### src/rtl/mdu_div_if.sv
// CPU-side handshake bundle for the MDU divider: request strobe and operands
// going in, result, result-valid and busy coming back.
interface mdu_div_if #(
  parameter int XLEN = 32
);
  logic            div_in_valid;
  logic [2:0]      funct3;
  logic [XLEN-1:0] div_in_1;
  logic [XLEN-1:0] div_in_2;
  logic            cpu_busy;
  logic [XLEN-1:0] div_out;
  logic            div_out_valid;
  logic            div_busy;

  // CPU side: issues requests and applies back-pressure on the result
  modport master (
    output div_in_valid, funct3, div_in_1, div_in_2, cpu_busy,
    input  div_out, div_out_valid, div_busy
  );

  // Divider side
  modport slave (
    input  div_in_valid, funct3, div_in_1, div_in_2, cpu_busy,
    output div_out, div_out_valid, div_busy
  );
endinterface

### src/rtl/mdu_div.sv
// Iterative radix-2 restoring divider for RV32M DIV/DIVU/REM/REMU.
// Works on magnitudes, one quotient bit per cycle, and applies the sign
// fix-up when registering the result. Divide-by-zero and signed overflow
// are resolved at accept time and skip the iteration loop entirely.
module mdu_div #(
  parameter int XLEN  = 32,
  parameter int CNT_W = 6
) (
  input  logic      clk,
  input  logic      rst_n,
  mdu_div_if.slave  bus
);

  typedef enum logic [1:0] {
    IDLE = 2'd0,
    CALC = 2'd1,
    DONE = 2'd2
  } state_t;

  localparam logic [XLEN-1:0] ALL_ONES = {XLEN{1'b1}};
  localparam logic [XLEN-1:0] MIN_NEG  = {1'b1, {(XLEN-1){1'b0}}};
  localparam logic [CNT_W-1:0] LAST_ITER = CNT_W'(XLEN - 1);

  state_t            state, state_next;
  logic              op_rem_r;     // 1: remainder result, 0: quotient
  logic              quo_neg_r;
  logic              rem_neg_r;
  logic [XLEN-1:0]   divisor_r;    // divisor magnitude
  logic [2*XLEN-1:0] acc_r;        // {partial remainder, quotient/dividend}
  logic [CNT_W-1:0]  cnt_r;
  logic [XLEN-1:0]   div_out_r;

  // Request decode
  logic            accept;
  logic            is_signed;
  logic [XLEN-1:0] abs_1, abs_2;
  logic            div_by_zero, sgn_overflow, special;
  logic [XLEN-1:0] special_result;

  // One restoring step
  logic [XLEN:0]     trial;        // shifted partial remainder, 33-bit safe
  logic              trial_ge;
  logic [XLEN-1:0]   trial_diff;
  logic [2*XLEN-1:0] acc_next;
  logic [XLEN-1:0]   quo_fix, rem_fix;

  assign accept    = bus.div_in_valid && bus.funct3[2] && (state == IDLE);
  assign is_signed = !bus.funct3[0];

  // Magnitude of 0x80000000 wraps back to 0x80000000, which is correct when
  // read as unsigned -- the datapath treats magnitudes as unsigned.
  assign abs_1 = (is_signed && bus.div_in_1[XLEN-1]) ? -bus.div_in_1 : bus.div_in_1;
  assign abs_2 = (is_signed && bus.div_in_2[XLEN-1]) ? -bus.div_in_2 : bus.div_in_2;

  assign div_by_zero  = (bus.div_in_2 == '0);
  assign sgn_overflow = is_signed && (bus.div_in_1 == MIN_NEG) && (bus.div_in_2 == ALL_ONES);
  assign special      = div_by_zero || sgn_overflow;

  // Architected results for the cases that bypass the iteration loop
  always_comb begin
    // NOTE: every always_comb output gets a default first so no path leaves it unassigned (no latch).
    special_result = '0;
    if (div_by_zero)
      special_result = bus.funct3[1] ? bus.div_in_1 : ALL_ONES;
    else if (sgn_overflow)
      special_result = bus.funct3[1] ? '0 : MIN_NEG;
  end

  // Shift left by one, trial-subtract the divisor, keep or restore
  always_comb begin
    trial      = acc_r[2*XLEN-1:XLEN-1];
    trial_ge   = (trial >= {1'b0, divisor_r});
    trial_diff = trial[XLEN-1:0] - divisor_r;
    acc_next   = {acc_r[2*XLEN-2:0], 1'b0};
    if (trial_ge)
      acc_next = {trial_diff, acc_r[XLEN-2:0], 1'b1};
  end

  // Sign fix-up of the final quotient and remainder; zero is never negated
  always_comb begin
    quo_fix = quo_neg_r ? -acc_next[XLEN-1:0] : acc_next[XLEN-1:0];
    rem_fix = acc_next[2*XLEN-1:XLEN];
    if (rem_neg_r && (acc_next[2*XLEN-1:XLEN] != '0))
      rem_fix = -acc_next[2*XLEN-1:XLEN];
  end

  // State register
  always_ff @(posedge clk or negedge rst_n) begin
    // NOTE: sequential state uses non-blocking (<=) so every register samples pre-edge values.
    if (!rst_n) state <= IDLE;
    else        state <= state_next;
  end

  // Next-state: special cases jump straight to DONE; DONE waits for the CPU
  always_comb begin
    state_next = state;
    case (state)
      IDLE: if (accept) state_next = special ? DONE : CALC;
      CALC: if (cnt_r == LAST_ITER) state_next = DONE;
      DONE: if (!bus.cpu_busy) state_next = IDLE;
      default: state_next = IDLE;
    endcase
  end

  // Operand capture, iteration and result registration
  always_ff @(posedge clk or negedge rst_n) begin
    // NOTE: datapath registers are reset too, so an aborted operation leaves nothing stale behind.
    if (!rst_n) begin
      op_rem_r  <= 1'b0;
      quo_neg_r <= 1'b0;
      rem_neg_r <= 1'b0;
      divisor_r <= '0;
      acc_r     <= '0;
      cnt_r     <= '0;
      div_out_r <= '0;
    end else begin
      case (state)
        IDLE: if (accept) begin
          op_rem_r  <= bus.funct3[1];
          quo_neg_r <= is_signed && (bus.div_in_1[XLEN-1] ^ bus.div_in_2[XLEN-1]) && !div_by_zero;
          rem_neg_r <= is_signed && bus.div_in_1[XLEN-1];
          divisor_r <= abs_2;
          acc_r     <= {{XLEN{1'b0}}, abs_1};
          cnt_r     <= '0;
          if (special) div_out_r <= special_result;
        end
        CALC: begin
          acc_r <= acc_next;
          cnt_r <= cnt_r + 1'b1;
          if (cnt_r == LAST_ITER) div_out_r <= op_rem_r ? rem_fix : quo_fix;
        end
        default: ;
      endcase
    end
  end

  assign bus.div_out       = div_out_r;
  assign bus.div_out_valid = (state == DONE);
  assign bus.div_busy      = (state != IDLE);

endmodule

### src/flat_wrapper.sv
// flat-port wrapper written by rule: the top's interface ports become plain ports
module mdu_div_flat 
#(
  parameter int XLEN  = 32,
  parameter int CNT_W = 6
)
  (clk, rst_n, bus_div_in_valid, bus_funct3, bus_div_in_1, bus_div_in_2, bus_cpu_busy, bus_div_out, bus_div_out_valid, bus_div_busy);
  mdu_div_if #(.XLEN(XLEN)) bus_i ();
  input  logic clk;
  input  logic rst_n;
  input wire logic [$bits(bus_i.div_in_valid)-1:0] bus_div_in_valid;
  input wire logic [$bits(bus_i.funct3)-1:0] bus_funct3;
  input wire logic [$bits(bus_i.div_in_1)-1:0] bus_div_in_1;
  input wire logic [$bits(bus_i.div_in_2)-1:0] bus_div_in_2;
  input wire logic [$bits(bus_i.cpu_busy)-1:0] bus_cpu_busy;
  output wire logic [$bits(bus_i.div_out)-1:0] bus_div_out;
  output wire logic [$bits(bus_i.div_out_valid)-1:0] bus_div_out_valid;
  output wire logic [$bits(bus_i.div_busy)-1:0] bus_div_busy;
  assign bus_i.div_in_valid = bus_div_in_valid;
  assign bus_i.funct3 = bus_funct3;
  assign bus_i.div_in_1 = bus_div_in_1;
  assign bus_i.div_in_2 = bus_div_in_2;
  assign bus_i.cpu_busy = bus_cpu_busy;
  assign bus_div_out = bus_i.div_out;
  assign bus_div_out_valid = bus_i.div_out_valid;
  assign bus_div_busy = bus_i.div_busy;
  mdu_div #(.XLEN(XLEN), .CNT_W(CNT_W)) u_core (.clk(clk), .rst_n(rst_n), .bus(bus_i));
endmodule
### config.mk
export PLATFORM = ihp-sg13g2
export DESIGN_NAME = mdu_div_flat
export DESIGN_NICKNAME = d
export VERILOG_FILES = /design/src/rtl/mdu_div_if.sv /design/src/rtl/mdu_div.sv /design/src/flat_wrapper.sv
export SDC_FILE = /design/constraint.sdc
export NUM_CORES = 1
export LEC_CHECK = 0
export CAP_MARGIN = 20
export CORE_MARGIN = 20
export CORE_UTILIZATION = 48
export CTS_CLUSTER_SIZE = 8
export DETAILED_ROUTE_END_ITERATION = 8
export DONT_BUFFER_PORTS = 1
export GPL_TIMING_DRIVEN = 0
export PLACE_DENSITY = 0.66
export SYNTH_ARGS = -nofsm -noshare
export SYNTH_HDL_FRONTEND = slang
export SYNTH_SLANG_ARGS = --single-unit
### constraint.sdc
create_clock -name clk -period 3.7 [get_ports clk]
set_input_delay 1.11 -clock clk [delete_from_list [all_inputs] [get_ports clk]]
set_output_delay 1.11 -clock clk [all_outputs]
set_load 0.02 [all_outputs]
==> flow_summary.yaml, run 1 <==
outcome:
  outcome: "finished, violations left"
  violations: "max-fanout violations, negative setup slack"
grt:
  grt_pass1_wl_mm: 101.2
  grt_max_degree: 140
  grt_overflow_total: 0
  grt_pass1_vias: 13710
  antenna_found_initial: 0
  grt_usage_pct: 12.92
yosys:
  synth-seq-cells: 139
  synth_top_area_share_pct: 28.92
  ys_warn_count: 1
  syn_inst: 1855
  avgSynthCellArea_um2: 12.69
  synth_ff_type: "dfrbpq_1"
  syn_nets: 1926
  synth_top_cells_by_area: "dfrbpq_1 29%, xnor2_1 9.0%, o21ai_1 8.9%"
  synth_area_mm2: 0.02355
  synth.yosys.seq_area_share_pct: 28.92
  synth_top_area_cell: "dfrbpq_1"
  synth.distinct_cells: 37
cells_and_area:
  syn2layout_area_growth_pct: 16.60
  final_common_cell: "buf_1"
  fin_area_mm2: 0.02746
  nets: 2227
  final_cells: 2165
  layout-drive-gt1-share_pct: 10.02
  most-common-layout-cells: "366 x buf_1, 232 x o21ai_1, 195 x nand2_1"
  antenna_cells: 0
placed_design:
  place.gp.congestion: 0.5254
  dpl-instance-area_mm2: 0.02419
  dp.cells: 1944
  port_buffers: 0
  dp_hpwl_mm: 51.90
  preCtsSetupSlack_ns: -1.108
critical_path:
  worstPathArrival_ns: 3.96
  r2r-end: "u_core.bus.div_out[13]$_DFFE_PN0P_"
  cpMostUsedCell: "buf_1"
  crit_slowest_cell: "and4_1"
  ff2ff_setup_slack_ns: 0.11
  start_kind: "input pin"
  critical_path.max_stage_delay_ns: 0.21
  reg2reg_depth: 23
  cp.required_ns: 3.93
  rr_startpoint: "u_core.divisor_r[21]$_DFFE_PN0P_"
  crit_type: "input pin to flip-flop"
  crit_path_max_fanout: 5
  crit_path_end_kind: "flip-flop"
floorplan:
  core-area_mm2: 0.04768
  io_pins: 105
  start_util_pct: 49.39
  num_rows: 57
  tap_cells: 0
  die_area_mm2: 0.06837
  die_h_um: 261.5
  die_x_um: 261.5
power_and_ir_drop:
  power.internal_mw: 7.290
  vdd_drop_max_uv: 11530
  powerDensity_mw_per_mm2: 462.8
  power_frac_comb_pct: 59.4
  p_sw_share_pct: 42.62
  leakagePower_nw: 1421
  power.clock.fraction_pct: 15.1
  switchingPower_mw: 5.416
  seqPwrFrac_pct: 25.5
sta:
  hold_viol: 0
  setup_ws_ns: -0.02697
  rsz0062_at_grt: "yes"
  fin_crit_ns: 3.727
  fin_crit_sh_pct: 100.7
  relSlewSlack_pct: 84.04
  drv_slew: 0
  tightest_slew_ns: 0.4002
  finClkSkew_ns: 0.01036
  max_freq_ghz: 0.2683
  drv_fanout: 1
  whs_ns: 0.2823
  setup_viol: 1
drt:
  final_antenna_net_count: 0
  drcViolationCount: 0
  vias: 14656
  routed_wl_mm: 69.38
  drtPass1Iterations: 4
  wl_per_cell_um: 32.05
  detail_route.vias_per_cell: 6.770
  drt_iter0_drc: 1236
clocking:
  cts.path.max_buffers: 3
  htreeDepth: 5
  numCtsBuffers: 49
  cts_tree: "done"
  cts_root_buf: "buf_8"
  cts_hold_buf: 0
  clkSlewWorstSetupHoldPaths_ns: 0.03
  worstSkewPairLatency_ns: 0.38
  cts.sink_count: 139
hold_path:
  hp-class: "flip-flop to flip-flop"
  holdPathStages: 2
  min_from: "u_core.cnt_r[3]$_DFFE_PN0P_"
  worstHoldEndpoint: "u_core.cnt_r[3]$_DFFE_PN0P_"
job:
  maxCapViolations: 0
-- per-stage QoR --
stage	setup TNS [ns]	utilization, %	power, mW
2_1_floorplan	0	-	8.382
3_3_place_gp	-16.73	49.39	9.962
3_5_place_dp	-27.95	50.74	10.28
4_1_cts	-0.01827	55.95	12.32
5_1_grt	-0.9197	57.59	13.46
6_report	-0.02697	57.59	12.71
-- state kept, by name, summed over array words and instances, names as in the netlist --
| name | flops |
|---|---|
| u_core.acc_r | 64 |
| u_core.bus.div_out | 32 |
| u_core.divisor_r | 32 |
| u_core.cnt_r | 6 |
| u_core.state | 2 |
| u_core.op_rem_r | 1 |
| u_core.quo_neg_r | 1 |
| u_core.rem_neg_r | 1 |
-- worst max-delay path: cells and delay by family --
| kind | cells | cell delay [ns] |
|---|---|---|
| AOI/OAI and AO/OA | 2 | 0.21 |
| and+or+nand+nor | 3 | 0.41 |
| xor gates and xnor gates | 1 | 0.09 |
| buffers and inverters | 29 | 2.13 |
-- final cells by class --
type / count / area, µm²
fillers: 2697 / 20220
multi-input cells: 1378 / 14140
flip-flops and latches: 139 / 6815
repair buffers: 262 / 2234
plain buffers: 236 / 2210
clock buffers: 49 / 1504
inverters: 90 / 491.7
clock inverters: 11 / 59.88
-- power by group through the flow --
stage / Combinational, mW / Sequential (mW) / Clock [mW]
after floorplan: 5.23 / 3.16 / 0
after global placement: 6.75 / 3.21 / 0
after detailed placement: 7.07 / 3.22 / 0
after CTS: 7.21 / 3.20 / 1.91
after global routing: 8.18 / 3.28 / 1.99
final: 7.54 / 3.24 / 1.92
-- how the worst max path moves through the flow --
stage	to	from	slack, ns	cells past startpoint
6_report	u_core.divisor_r[9]$_DFFE_PN0P_	bus_div_in_2[1]	-0.03	35
3_5_place_dp	u_core.bus.div_out[29]$_DFFE_PN0P_	bus_div_in_2[0]	-1.11	22
2_1_floorplan	u_core.bus.div_out[10]$_DFFE_PN0P_	bus_div_in_1[1]	0.05	19
4_1_cts	u_core.divisor_r[16]$_DFFE_PN0P_	bus_div_in_2[1]	-0.02	37
3_3_place_gp	u_core.bus.div_out[10]$_DFFE_PN0P_	bus_div_in_2[0]	-0.58	20
5_1_grt	u_core.divisor_r[9]$_DFFE_PN0P_	bus_div_in_2[1]	-0.23	35
-- synthesized netlist by cell type, types with 13 or more instances --
master,number
a221oi_1,47
buf_1,146
nand3_1,39
nand2_1,198
buf_2,70
nor4_1,26
and2_1,20
a21o_1,17
nand2b_1,65
nand4_1,40
xor2_1,49
and4_1,13
inv_1,89
nor2_1,136
xnor2_1,146
nor2b_1,47
mux2_1,14
buf_4,25
dfrbpq_1,139
a22oi_1,62
o21ai_1,232
or2_1,23
nor3_1,42
or4_1,14
a21oi_1,96
or3_1,18
-- kinds of logic after synthesis --
logic type | after synthesis | synth area share (%)
buffers and inverters | 338 | 11.53
AO/OA/AOI/OAI | 455 | 19.37
multiplexers | 14 | 1.079
flip-flops | 139 | 28.92
AND/OR/NAND/NOR | 714 | 27.08
XOR/XNOR | 195 | 12.02
-- repair_timing --
| item | in CTS | in global routing |
|---|---|---|
| resized for setup | 33 | 72 |
| setup endpoints to repair | 33 | 43 |
| pin swaps | 19 | 52 |
| setup buffers | 108 | 93 |
-- routing by layer --
metal | global-route usage [%] | vias up | wire (µm)
Metal5 | 0 | - | 181
Metal4 | 1.059 | 24 | 5481
Metal1 | - | 6975 | -
Metal2 | 29.82 | 6858 | 31680
Metal3 | 21.70 | 799 | 32040
No activity file was read; power rests on OpenSTA's default activity.
==> run 2: changes to the inputs <==
--- a/config.mk
+++ b/config.mk
@@ -13,6 +13,7 @@
 export DONT_BUFFER_PORTS = 1
 export GPL_TIMING_DRIVEN = 0
 export PLACE_DENSITY = 0.66
+export SKIP_LAST_GASP = 1
 export SYNTH_ARGS = -nofsm -noshare
 export SYNTH_HDL_FRONTEND = slang
 export SYNTH_SLANG_ARGS = --single-unit
==> run 2 against run 1 <==
Effect of this change: the flow finishes with violations (max-fanout violations); clock power is essentially flat; sequential power is essentially flat; die area is the same; combinational power is essentially flat; critical path type unchanged.
==> flow_summary.yaml, run 2 (synthesis results as in run 1) <==
clocking:
  numCtsBuffers: 49
  cts.sink_count: 139
  worstSkewPairLatency_ns: 0.37
  cts_hold_buf: 0
  clkSlewWorstSetupHoldPaths_ns: 0.03
  htreeDepth: 5
  cts_root_buf: "buf_8"
  cts.path.max_buffers: 3
  cts_tree: "done"
grt:
  grt_max_degree: 140
  grt_pass1_wl_mm: 101.2
  antenna_found_initial: 0
  grt_usage_pct: 12.92
  grt_pass1_vias: 13710
  grt_overflow_total: 0
sta:
  fin_crit_sh_pct: 99.33
  max_freq_ghz: 0.2721
  hold_viol: 0
  tightest_slew_ns: 0.3854
  relSlewSlack_pct: 84.63
  drv_fanout: 1
  finClkSkew_ns: 0.01047
  fin_crit_ns: 3.675
  rsz0062_at_grt: "yes"
  drv_slew: 0
  whs_ns: 0.2824
  finalSetupTns_ns: 0
  setup_viol: 0
power_and_ir_drop:
  vdd_drop_max_uv: 11510
  leakagePower_nw: 1423
  power.clock.fraction_pct: 15.1
  powerDensity_mw_per_mm2: 463.7
  seqPwrFrac_pct: 25.5
  p_sw_share_pct: 42.59
  switchingPower_mw: 5.407
  power_mw: 12.70
  power_frac_comb_pct: 59.4
  power.internal_mw: 7.288
cells_and_area:
  largest_register: "u_core.acc_r"
  final_core_util_pct: 57.43
  syn2layout_area_growth_pct: 16.28
  largest_reg_flops: 64
  layout-drive-gt1-share_pct: 9.931
  nets: 2227
  most-common-layout-cells: "368 x buf_1, 232 x o21ai_1, 195 x nand2_1"
  antenna_cells: 0
  final_common_cell: "buf_1"
  fin_area_mm2: 0.02738
hold_path:
  holdPathStages: 2
  worstHoldEndpoint: "u_core.cnt_r[3]$_DFFE_PN0P_"
  hp-class: "flip-flop to flip-flop"
  min_from: "u_core.cnt_r[3]$_DFFE_PN0P_"
floorplan:
  tap_cells: 0
  core-area_mm2: 0.04768
  io_pins: 105
  die_x_um: 261.5
  die_h_um: 261.5
  die_area_mm2: 0.06837
  start_util_pct: 49.39
  num_rows: 57
placed_design:
  dpl-instance-area_mm2: 0.02419
  dp_hpwl_mm: 51.90
  port_buffers: 0
  place.gp.congestion: 0.5254
outcome:
  violations: "max-fanout violations"
  outcome: "finished, violations left"
drt:
  detail_route.vias_per_cell: 6.755
  wl_per_cell_um: 31.98
  drt_iter0_drc: 1219
  vias: 14625
  drcViolationCount: 0
  final_antenna_net_count: 0
  drtPass1Iterations: 5
  routed_wl_mm: 69.24
critical_path:
  worstPathArrival_ns: 3.91
  crit_path_max_fanout: 5
  crit_type: "input pin to flip-flop"
  rr_startpoint: "u_core.divisor_r[21]$_DFFE_PN0P_"
  cpMostUsedCell: "buf_1"
  crit_slowest_cell: "and4_1"
  critical_path.max_stage_delay_ns: 0.20
  crit_path_end_kind: "flip-flop"
  cp.required_ns: 3.93
  r2r-end: "u_core.bus.div_out[13]$_DFFE_PN0P_"
  reg2reg_depth: 23
  start_kind: "input pin"
  ff2ff_setup_slack_ns: 0.09
job:
  maxCapViolations: 0
[run 2: cell types whose count changed in the layout (fill, tap and decap cells not counted)]
cell    delta
buf_1      +2
buf_2      +2
buf_8      -2
buf_16     -1
buf_4      -1
[run 2: what timing repair did]
| action | 4_1_cts | 5_1_grt |
|---|---|---|
| endpoints found under the setup margin | 33 | 43 |
| pin swaps | 18 | 51 |
| setup buffers | 108 | 93 |
| resized for setup | 32 | 64 |
[run 2: area by class of cell]
| type | instances | area (µm²) |
|---|---|---|
| Multi-Input combinational cell | 1378 | 14140 |
| Clock buffer | 49 | 1504 |
| Clock inverter | 11 | 59.88 |
| Inverter | 90 | 491.7 |
| Buffer | 236 | 2166 |
| Timing Repair Buffer | 262 | 2203 |
| Sequential cell | 139 | 6815 |
| Fill cell | 2704 | 20300 |
[run 2: worst max path at each step]
| stage | from | slack, ns | endpoint |
|---|---|---|---|
| finish | bus_div_in_2[1] | 0.02 | u_core.divisor_r[9]$_DFFE_PN0P_ |
| global placement | bus_div_in_2[0] | -0.58 | u_core.bus.div_out[10]$_DFFE_PN0P_ |
| CTS | bus_div_in_1[1] | -0.02 | u_core.acc_r[15]$_DFFE_PN0P_ |
| detailed placement | bus_div_in_2[0] | -1.11 | u_core.bus.div_out[29]$_DFFE_PN0P_ |
| floorplan | bus_div_in_1[1] | 0.05 | u_core.bus.div_out[10]$_DFFE_PN0P_ |
| global route | bus_div_in_2[1] | -0.15 | u_core.divisor_r[9]$_DFFE_PN0P_ |
[run 2: worst max-delay path, delay by kind of cell]
kind / cells / cell delay [ns]
AO/OA/AOI/OAI: 2 / 0.22
XOR/XNOR: 1 / 0.09
buffers and inverters: 29 / 2.08
AND/OR/NAND/NOR: 3 / 0.42
[run 2: metrics by stage]
stage / cells / worst slack [ns]
floorplan: 1855 / 0.04875
global placement: 1855 / -0.5834
detailed placement: 1944 / -1.108
CTS: 2111 / -0.02158
global route: 2165 / -0.1465
finish: 2165 / 0.02468
[run 2: metal layers]
| layer | up-vias | wire length (µm) | track usage, % |
|---|---|---|---|
| Metal5 | - | 201 | 0 |
| Metal4 | 26 | 5477 | 1.059 |
| Metal3 | 759 | 32000 | 21.70 |
| Metal2 | 6862 | 31560 | 29.82 |
| Metal1 | 6978 | - | - |
[run 2: power groups by stage]
stage / Combinational, mW / Clock [mW] / Sequential (mW)
floorplan: 5.23 / 0 / 3.16
global placement: 6.75 / 0 / 3.21
detailed placement: 7.07 / 0 / 3.22
CTS: 7.21 / 1.91 / 3.20
global route: 8.18 / 1.99 / 3.28
finish: 7.54 / 1.92 / 3.24
==> run 3: changes to the inputs <==
--- a/config.mk
+++ b/config.mk
@@ -5,14 +5,15 @@
 export SDC_FILE = /design/constraint.sdc
 export NUM_CORES = 1
 export LEC_CHECK = 0
+export ABC_AREA = 1
 export CAP_MARGIN = 20
 export CORE_MARGIN = 20
-export CORE_UTILIZATION = 48
+export CORE_UTILIZATION = 57
 export CTS_CLUSTER_SIZE = 8
 export DETAILED_ROUTE_END_ITERATION = 8
 export DONT_BUFFER_PORTS = 1
 export GPL_TIMING_DRIVEN = 0
-export PLACE_DENSITY = 0.66
+export PLACE_DENSITY = 0.77
 export SKIP_LAST_GASP = 1
 export SYNTH_ARGS = -nofsm -noshare
 export SYNTH_HDL_FRONTEND = slang
==> run 3 against run 2 <==
Effect of this change: the run ends with max-fanout violations, negative setup slack unresolved; cell count is 6.6% lower; clock-buffer cell count stayed put; global-route usage is 2.8 points higher; utilization is 18 points higher; sequential share of layout area is 1.7 points higher.
==> flow_summary.yaml, run 3 <==
yosys:
  synth-seq-cells: 139
  avgSynthCellArea_um2: 12.30
  syn_inst: 1621
  ys_warn_count: 1
  yosys.cell_count.top_type: "nor2_1"
  syn_nets: 1692
  synth_top_cells_by_area: "dfrbpq_1 34%, nor2_1 8.9%, o21ai_1 8.8%"
  synth_area_mm2: 0.01994
  synth_ff_type: "dfrbpq_1"
  synth_common_cells: "245 x nor2_1, 215 x nand2_1, 194 x o21ai_1, 188 x inv_1, 183 x a21oi_1"
  synth.distinct_cells: 32
  synth_top_area_share_pct: 34.14
  synth.yosys.seq_area_share_pct: 34.14
  synth_top_area_cell: "dfrbpq_1"
drt:
  detail_route.vias_per_cell: 6.840
  final_antenna_net_count: 0
  vias: 13830
  drcViolationCount: 0
  routed_wl_mm: 63.15
  drt_iter0_drc: 1387
  drtPass1Iterations: 5
  wl_per_cell_um: 31.23
placed_design:
  place.gp.congestion: 0.5214
  port_buffers: 0
  preCtsSetupSlack_ns: -1.985
  dp_hpwl_mm: 39.29
grt:
  grt_pass1_vias: 12878
  grt_max_degree: 140
  grt_overflow_total: 0
  antenna_found_initial: 0
  grt_usage_pct: 15.73
  grt_pass1_wl_mm: 91.92
outcome:
  outcome: "finished, violations left"
  violations: "max-fanout violations, negative setup slack"
critical_path:
  crit_path_end_kind: "flip-flop"
  reg2reg_depth: 60
  path_depth: 49
  r2r-end: "u_core.bus.div_out[9]$_DFFE_PN0P_"
  cp.buffers_inverters: 34
  crit_slowest_cell: "nand2b_2"
  crit_type: "input pin to flip-flop"
  worstPathArrival_ns: 5.06
  crit_family: "buffers and inverters"
  rr_startpoint: "u_core.acc_r[32]$_DFFE_PN0P_"
  cpMostUsedCell: "buf_1"
  start_kind: "input pin"
  critical_path.max_stage_delay_ns: 0.16
  ff2ff_setup_slack_ns: -1.00
  crit_path_max_fanout: 3
  cp.required_ns: 3.95
sta:
  max_freq_ghz: 0.2079
  drv_slew: 0
  rsz0062_at_grt: "yes"
  setup_viol: 46
  tightest_slew_ns: 0.3825
  fin_crit_sh_pct: 130.0
  relSlewSlack_pct: 84.75
  hold_viol: 0
  finClkSkew_ns: 0.01177
  setup_ws_ns: -1.109
  fin_crit_ns: 4.809
  drv_fanout: 1
  whs_ns: 0.2866
cells_and_area:
  final_common_cell: "buf_1"
  nets: 2084
  final_core_util_pct: 75.79
  layout-drive-gt1-share_pct: 17.85
  antenna_cells: 0
  largest_register: "u_core.acc_r"
  largest_reg_flops: 64
  syn2layout_area_growth_pct: 28.75
  most-common-layout-cells: "336 x buf_1, 198 x nand2_1, 194 x o21ai_1"
power_and_ir_drop:
  powerDensity_mw_per_mm2: 312.1
  vdd_drop_max_uv: 16120
  leakagePower_nw: 741.7
  power_mw: 8.015
floorplan:
  io_pins: 105
  start_util_pct: 58.87
  num_rows: 48
  die_x_um: 227.1
  core-area_mm2: 0.03388
  die_area_mm2: 0.05155
  die_h_um: 227.1
  tap_cells: 0
hold_path:
  worstHoldEndpoint: "u_core.cnt_r[3]$_DFFE_PN0P_"
  min_from: "u_core.cnt_r[3]$_DFFE_PN0P_"
  holdPathStages: 1
  hp-class: "flip-flop to flip-flop"
clocking:
  cts_hold_buf: 0
  cts.sink_count: 139
  numCtsBuffers: 49
  worstSkewPairLatency_ns: 0.38
  htreeDepth: 5
  clkSlewWorstSetupHoldPaths_ns: 0.02
  cts_root_buf: "buf_8"
  cts_tree: "done"
  cts.path.max_buffers: 3
job:
  maxCapViolations: 0
-- run 3: changes by cell type after synthesis, sizes merged, moves of 26 or more --
cell	change
xor2	-26
a22oi	-58
buf	-170
nand2	+71
o21ai	-38
nor2	+118
a221oi	-46
nor4	-26
xnor2	-69
nand2b	-41
inv	+103
nand3	+28
a21oi	+98
-- run 3: cell families after synthesis --
group | after synthesis | share of synthesized area, %
compound gates | 404 | 18.95
flops | 139 | 34.14
xor+xnor | 100 | 7.278
buf+inv | 271 | 10.04
simple gates | 707 | 29.59
-- run 3: metrics by stage --
| stage | instance area (µm²) | instances | setup TNS [ns] |
|---|---|---|---|
| floorplan | 20140 | 1621 | -7.760 |
| global placement | 20140 | 1621 | -36.67 |
| detailed placement | 20660 | 1692 | -66.31 |
| CTS | 25230 | 2006 | -27.95 |
| global route | 25680 | 2022 | -46.19 |
| finish | 25680 | 2022 | -39.33 |
-- run 3: timing repair --
action	4_1_cts	5_1_grt
setup buffers	256	174
gates resized for setup	156	81
endpoints found under the hold margin	0	0
pin swaps	35	58
setup endpoints to repair	49	53
-- run 3: layer usage --
layer	wire (µm)	GRT usage [%]	part of all wire (%)	up-vias
Metal1	-	-	-	6139
Metal2	26540	36.99	42	6278
Metal3	26160	23.61	41	1310
Metal4	9604	4.050	15	103
Metal5	836	0.2089	1.3	-
-- run 3: worst max-delay path by stage --
stage / slack [ns] / startpoint / endpoint
final: -1.11 / bus_div_in_1[0] / u_core.acc_r[17]$_DFFE_PN0P_
after global placement: -1.09 / bus_div_in_1[0] / u_core.bus.div_out[3]$_DFFE_PN0P_
after CTS: -0.86 / bus_div_in_1[2] / u_core.acc_r[12]$_DFFE_PN0P_
after detailed placement: -1.98 / bus_div_in_1[0] / u_core.bus.div_out[11]$_DFFE_PN0P_
after floorplan: -0.27 / bus_div_in_2[1] / u_core.bus.div_out[12]$_DFFE_PN0P_
after global routing: -1.25 / bus_div_in_1[0] / u_core.acc_r[17]$_DFFE_PN0P_
-- run 3: area by class of cell --
class	count	area [µm²]
multi-input combinational	1211	11600
fill	1412	8201
sequential	139	6817
timing repair buffer	343	3438
clock buffer	49	1504
inverter	193	1179
buffer	76	1076
clock inverter	11	59.88
-- run 3: power by group --
group,switching (mW),internal [mW]
clock network,0.606,1.29
logic,2.13,1.31
registers,0.168,2.51
